File: src/rtl/hazard_unit_p.sv
// Hazard detection for an in-order pipeline: per-operand forwarding select,
// load-use stall/bubble sequencing and a saturating stall-cycle counter.
module hazard_unit_p #(
    parameter  int REG_AW = 3,
    parameter  int NSRC   = 2,
    parameter  int NSTAGE = 2,
    parameter  int CNT_W  = 16,
    localparam int FSEL_W = $clog2(NSTAGE + 1)
) (
    input  logic                     clk,
    input  logic                     rst_n,
    input  logic [NSRC*REG_AW-1:0]   src_addr,
    input  logic [NSRC-1:0]          src_used,
    input  logic [NSTAGE*REG_AW-1:0] stg_dest,
    input  logic [NSTAGE-1:0]        stg_load_reg,
    input  logic [NSTAGE-1:0]        stg_is_load,
    input  logic                     mem_resp,
    input  logic                     icache_stall,
    input  logic                     perf_clr,
    output logic [NSRC*FSEL_W-1:0]   fwd_sel,
    output logic                     stall,
    output logic                     bubble,
    output logic [CNT_W-1:0]         stall_cycles
);

    typedef enum logic [1:0] {
        ST_RUN    = 2'd0,
        ST_WAIT   = 2'd1,
        ST_BUBBLE = 2'd2
    } state_e;

    state_e           state_q, state_d;
    logic [CNT_W-1:0] cnt_q, cnt_d;
    logic [NSRC-1:0]  haz_vec;
    logic             ld_haz;
    logic             stall_raw, bubble_raw;

    genvar gi, gk;
    generate
        for (gi = 0; gi < NSRC; gi++) begin : g_src
            logic [NSTAGE-1:0] match;
            logic [NSTAGE-1:0] elig;
            logic [FSEL_W-1:0] sel;

            for (gk = 0; gk < NSTAGE; gk++) begin : g_stg
                assign match[gk] = src_used[gi] & stg_load_reg[gk] &
                    (src_addr[gi*REG_AW +: REG_AW] == stg_dest[gk*REG_AW +: REG_AW]);
            end

            // A load in stage 0 has no data yet, so it can never be a forwarding source.
            always_comb begin
                elig    = match;
                elig[0] = match[0] & ~stg_is_load[0];
                sel     = '0;
                for (int k = NSTAGE - 1; k >= 0; k--) begin
                    if (elig[k]) begin
                        sel = FSEL_W'(k + 1);
                    end
                end
            end

            assign haz_vec[gi] = match[0] & stg_is_load[0];
            assign fwd_sel[gi*FSEL_W +: FSEL_W] = rst_n ? sel : '0;
        end
    endgenerate

    assign ld_haz = |haz_vec;

    always_ff @(posedge clk) begin
        if (!rst_n) begin
            state_q <= ST_RUN;
            cnt_q   <= '0;
        end else begin
            state_q <= state_d;
            cnt_q   <= cnt_d;
        end
    end

    // Fetch stalls freeze the sequencer so a pending load-use is not lost.
    always_comb begin
        state_d = state_q;
        if (!icache_stall) begin
            case (state_q)
                ST_RUN: begin
                    if (ld_haz) begin
                        state_d = mem_resp ? ST_BUBBLE : ST_WAIT;
                    end
                end
                ST_WAIT: begin
                    if (mem_resp) begin
                        state_d = ST_BUBBLE;
                    end
                end
                ST_BUBBLE: state_d = ST_RUN;
                default:   state_d = ST_RUN;
            endcase
        end
    end

    always_comb begin
        stall_raw  = 1'b0;
        bubble_raw = 1'b0;
        case (state_q)
            ST_RUN:    stall_raw = ld_haz;
            ST_WAIT:   stall_raw = 1'b1;
            ST_BUBBLE: begin
                stall_raw  = 1'b1;
                bubble_raw = 1'b1;
            end
            default: begin
                stall_raw  = 1'b0;
                bubble_raw = 1'b0;
            end
        endcase
    end

    assign stall  = rst_n & stall_raw;
    assign bubble = rst_n & bubble_raw;

    always_comb begin
        cnt_d = cnt_q;
        if (perf_clr) begin
            cnt_d = '0;
        end else if (stall && (cnt_q != {CNT_W{1'b1}})) begin
            cnt_d = cnt_q + 1'b1;
        end
    end

    assign stall_cycles = cnt_q;

endmodule

File: config.mk
export PLATFORM = asap7
export DESIGN_NAME = hazard_unit_p
export DESIGN_NICKNAME = d
export VERILOG_FILES = /design/src/rtl/hazard_unit_p.sv
export SDC_FILE = /design/constraint.sdc
export NUM_CORES = 1
export LEC_CHECK = 0
export BUFFER_PORTS_ARGS = -buffer_cell BUFx2_ASAP7_75t_R
export CAP_MARGIN = 20
export CORE_MARGIN = 1.5
export CORE_UTILIZATION = 52
export CORNER = BC
export DETAILED_ROUTE_END_ITERATION = 7
export PLACE_DENSITY = 0.86
export SLEW_MARGIN = 20
export SYNTH_ARGS = -nofsm -noshare
export SYNTH_HDL_FRONTEND = slang
export SYNTH_SLANG_ARGS = --single-unit
File: constraint.sdc
# times in ps, capacitances in fF
create_clock -name clk -period 330 [get_ports clk]
set_clock_uncertainty 10 [all_clocks]
set_input_delay 49.5 -clock clk [delete_from_list [all_inputs] [get_ports clk]]
set_output_delay 49.5 -clock clk [all_outputs]
set_load 1 [all_outputs]
---- After elaboration in Yosys (flattened, before gate mapping) ----
Index checks and enable logic that the tools add are counted.
word-level totals
  flip-flop bits (word level) ............. 18
  bits of input ports ..................... 23
  logic and storage cells ................. 47
  output and inout port bits .............. 22
cells by class
  mux-type cells .......................... 12
  bitwise operators ....................... 17
  reductions and logical operators ........ 6
  add/sub/neg operators ................... 1
  eq/ne operators ......................... 9
operators by type and width
  operator                                             number
  two-way mux 2 bit                                    9
  adder 16 x 1 -> 16 bit, second input constant        1
  inequality test 16 bit, second input constant        1
  AND 1 bit                                            14
  equality test 3 bit                                  4
  OR reduction 2 bit                                   3
  inequality test 2 bit, second input constant         2
  case mux 2 bit (2 select lines)                      1
  NOT 1 bit                                            3
  AND reduction 3 bit                                  1
  equality test 2 x 1 -> 1 bit, second input constant  1
  equality test 2 bit, second input constant           1
  logical NOT 2 bit                                    1
  case mux 1 bit (2 select lines)                      1
  logical AND 1 bit                                    1
  two-way mux 1 bit                                    1

---- Depth between registers and ports, before layout ----
  depth in word-level cells ............... 7
  mapped depth ............................ 7
  mapped depth without buffers ............ 6

---- Worst setup path after synthesis ----
Ideal clock, no wire load.
  kind .................................... register to register
  from .................................... reg cnt_q[2], in the netlist stall_cycles[2]
  to ...................................... reg cnt_q[14], in the netlist stall_cycles[14]
  library setup time ...................... 15.2 ps
  path slack .............................. 92.2 ps
  required time ........................... 304.8 ps
  buffers on the path ..................... 0
  arrival time ............................ 212.6 ps
  cell stages (with the launch flop) ...... 7
  clock period less this slack ............ 237.8 ps
  cells stage by stage .................... DFFHQNx1 > OR5x1 > OR4x2 > OR3x1 > OR3x4 > OAI21x1 > OA211x2
on the way
  cells in the longest elaborated chain, start to end .. 2
  elaborated cells on any way between the ends .. 3
  those cells by class .................... 1 x add/sub; 1 x eq/ne; 1 x reduce/logical
RTL lines
  item                                                                            line  text
  from (decl)                                                                     33    logic [CNT_W-1:0] cnt_q, cnt_d;
  from (signal assigned)                                                          75    cnt_q <= cnt_d;
  parallel branches: the longest is 2 deep, another holds adder 16 x 1 -> 16 bit  --
Several ways; the timed one is not identified.
A chain may end at the register's enable or synchronous reset.

---- Worst setup path in the final report ----
  from .................................... in stg_dest[1]
  to ...................................... out stall
on the way
  cells in the longest elaborated chain, start to end .. 6
  elaborated cells on any way between the ends .. 9
  those cells by class .................... 2 x eq/ne; 1 x mux; 5 x bitwise; 1 x reduce/logical
RTL lines
  item                                 line  text
  from (decl)                          14    input logic [NSTAGE*REG_AW-1:0] stg_dest,
  equality test 3 bit                  47    (src_addr[gi*REG_AW +: REG_AW] == stg_dest[gk*REG_AW +: REG_AW]);
  AND 1 bit                            46    assign match[gk] = src_used[gi] & stg_load_reg[gk] &
  AND 1 bit                            62    assign haz_vec[gi] = match[0] & stg_is_load[0];
  OR reduction 2 bit (*)               67    assign ld_haz = |haz_vec;
  case mux 1 bit (2 select lines) (*)  103   case (state_q)
  AND 1 bit (*)                        117   assign stall = rst_n & stall_raw;
  to (decl)                            21    output logic stall,
Mark *: on every way between the ends. The rest lies on a longest branch, timed or not.

==> impl_metrics.toml <==
[run_status]
outcome = "complete, no violations"

[timing]
final.min_clock_period_ps = 247
drv_slew = 0
hold_slack_ps = 27.4
rsz0062_at_grt = "no"
maxSlewHeadroom = 0.733
max_freq_ghz = 4.04
finalHoldViolations = 0
setup_tns_ps = 0
setup_viol = 0
timing.final.crit_share = 0.749
tightest_slew_ps = 85.5

[route]
drt-initial-drc-count = 32
vias_per_cell = 6.37
dr.pass1.iters = 3
dr_total_vias = 1471
drt.antenna.violating_nets = 0
drc_errors = 0
routedWlPerCell_um = 1.67
routed_wl_um = 386

[setup_path]
critPathRequiredTime_ps = 271
crit_type = "primary input to output port"
startpoint = "stg_dest[1]"
timing.rr.start = "stall_cycles[0]"
start_kind = "primary input"
crit_fanout = 6
cp_data_arrival_time_ps = 188
end_kind = "output port"

[min_path]
hp-class = "primary input to flop"
worstHoldStart = "perf_clr"

[cts]
cts_tree = "done"
postCtsHoldBufs = 0
cts.repair.resized = 0
postCtsSetupBuffers = 0
clk_latency_ps = 34
cts_sinks = 18
clock_path_buffers = 2
cts_made_buffers = 3
clockRootBuffer = "BUFx2"
htreeDepth = 1
clkTransAtPathRegs_ps = 24

[global_routing]
first_global_vias = 1401
grt_max_degree = 15
grt-ovfl-total = 0
track_usage = 0.0604
grt_first_pass_wirelength_um = 615

[placement]
dp.final_hpwl_um = 324
portBuffers = 43
globalplace.congestion = 0.530

[die]
die_x_um = 8.89
core_um2 = 33.1
die_h_um = 8.89
ios = 45
start_util = 0.545
num_rows = 21
dieArea_um2 = 79.0

[power_and_ir_drop]
p_leak_nw = 14.8
powerDensity_nw_per_um2 = 7000
vdd_drop_max_v = 0.00493

[finish]
drive_gt1_frac = 0.534
syn_to_final_growth_pct = 24.0
final_cell_mix = "BUFx2, INVx1, DFFHQNx1"
layout_commonest_cell = "BUFx2"
nets = 213
n_antenna_cell = 0

[synth]
synth_cell_types = 26
ys_seq_area_frac = 0.291
netlist_area_um2 = 18.0
synth_nets = 169
syn_area_per_cell_um2 = 0.124
synthCells = 146
ys_async_sr_fraction = 0
synth-seq-cells = 18
ys_warn_count = 1
ys.flop_type = "DFFHQNx1"

[job]
drv_cap = 0
==> area by class of cell <==
cell class | count | area [um^2]
Fill cell | 168 | 10.7
Sequential cell | 18 | 5.25
Tap cell | 42 | 1.22
Inverter | 23 | 1.01
Timing Repair Buffer | 44 | 3.22
Clock buffer | 4 | 0.335
Multi-Input combinational cell | 100 | 11.3
==> flip-flops by register name, indices dropped and copies added, names as in the netlist <==
register      count
stall_cycles     16
state_q           2
==> synth_stat cells (2+ instances only) <==
master,number,area (um^2)
NOR2x1,5,0.437
INVx1,23,1.01
OR2x2,3,0.262
BUFx3,3,0.262
OAI21x1,8,0.933
OR4x2,3,0.350
AO21x1,2,0.175
DFFHQNx1,18,5.25
OR4x1,5,0.510
XNOR2x2,16,2.57
AND2x2,9,0.787
NAND2x1,2,0.175
AND3x1,6,0.525
OR5x1,4,0.467
OA21x2,4,0.408
OR3x4,2,0.262
OR3x1,7,0.612
AND5x1,4,0.467
OA211x2,15,1.75
==> routing by layer <==
layer / GRT usage / wire [um] / part of all wire / vias to the layer above
M1: - / - / - / 602
M7: 0 / 0 / 0 / -
M3: 0.126 / 191 / 0.49 / 102
M5: 0.0237 / 14 / 0.036 / 0
M4: 0.0241 / 45 / 0.12 / 18
M6: 0 / 0 / 0 / 0
M2: 0.120 / 134 / 0.35 / 749
==> per-stage QoR <==
stage / instance area (um^2) / instances / util / power [W] / setup slack (ps)
after floorplan: 18.0 / 146 / - / 0.000105 / 92.2
after global placement: 22.0 / 227 / 0.666 / 0.000113 / 60.8
after detailed placement: 22.0 / 227 / 0.666 / 0.000114 / 57.9
after CTS: 22.4 / 231 / 0.676 / 0.000157 / 82.8
after global routing: 22.4 / 231 / 0.676 / 0.000160 / 77.8
final: 22.4 / 231 / 0.676 / 0.000156 / 82.7
==> where the power goes <==
| part | internal (W) | switching [W] |
|---|---|---|
| combinational | 0.0000158 | 0.0000125 |
| sequential | 0.0000818 | 0.000000280 |
| clock | 0.0000196 | 0.0000265 |
==> logic make-up (layout without fill, tap and decap cells) <==
family	after synthesis	count (layout)	share of synthesized area
AOI/OAI and AO/OA	33	33	0.211
buffers and inverters	28	71	0.0808
xor gates and xnor gates	16	16	0.142
DFF	18	18	0.291
and+or+nand+nor	51	51	0.275
==> worst max-delay path: stages <==
cell and delay (ps):
BUFx2 13, XNOR2x2 21, AND5x1 34, OA21x2 24
OR2x2 17, AND2x2 14, BUFx2 13
==> worst paths after layout <==
kind	slack (ps)	cells after the start	endpoint
max	83	7	stall
min	27	4	stall_cycles[15]
max reg2reg	83	6	stall_cycles[14]
min reg2reg	30	1	stall_cycles[15]
(Power assumes the default switching activity.)
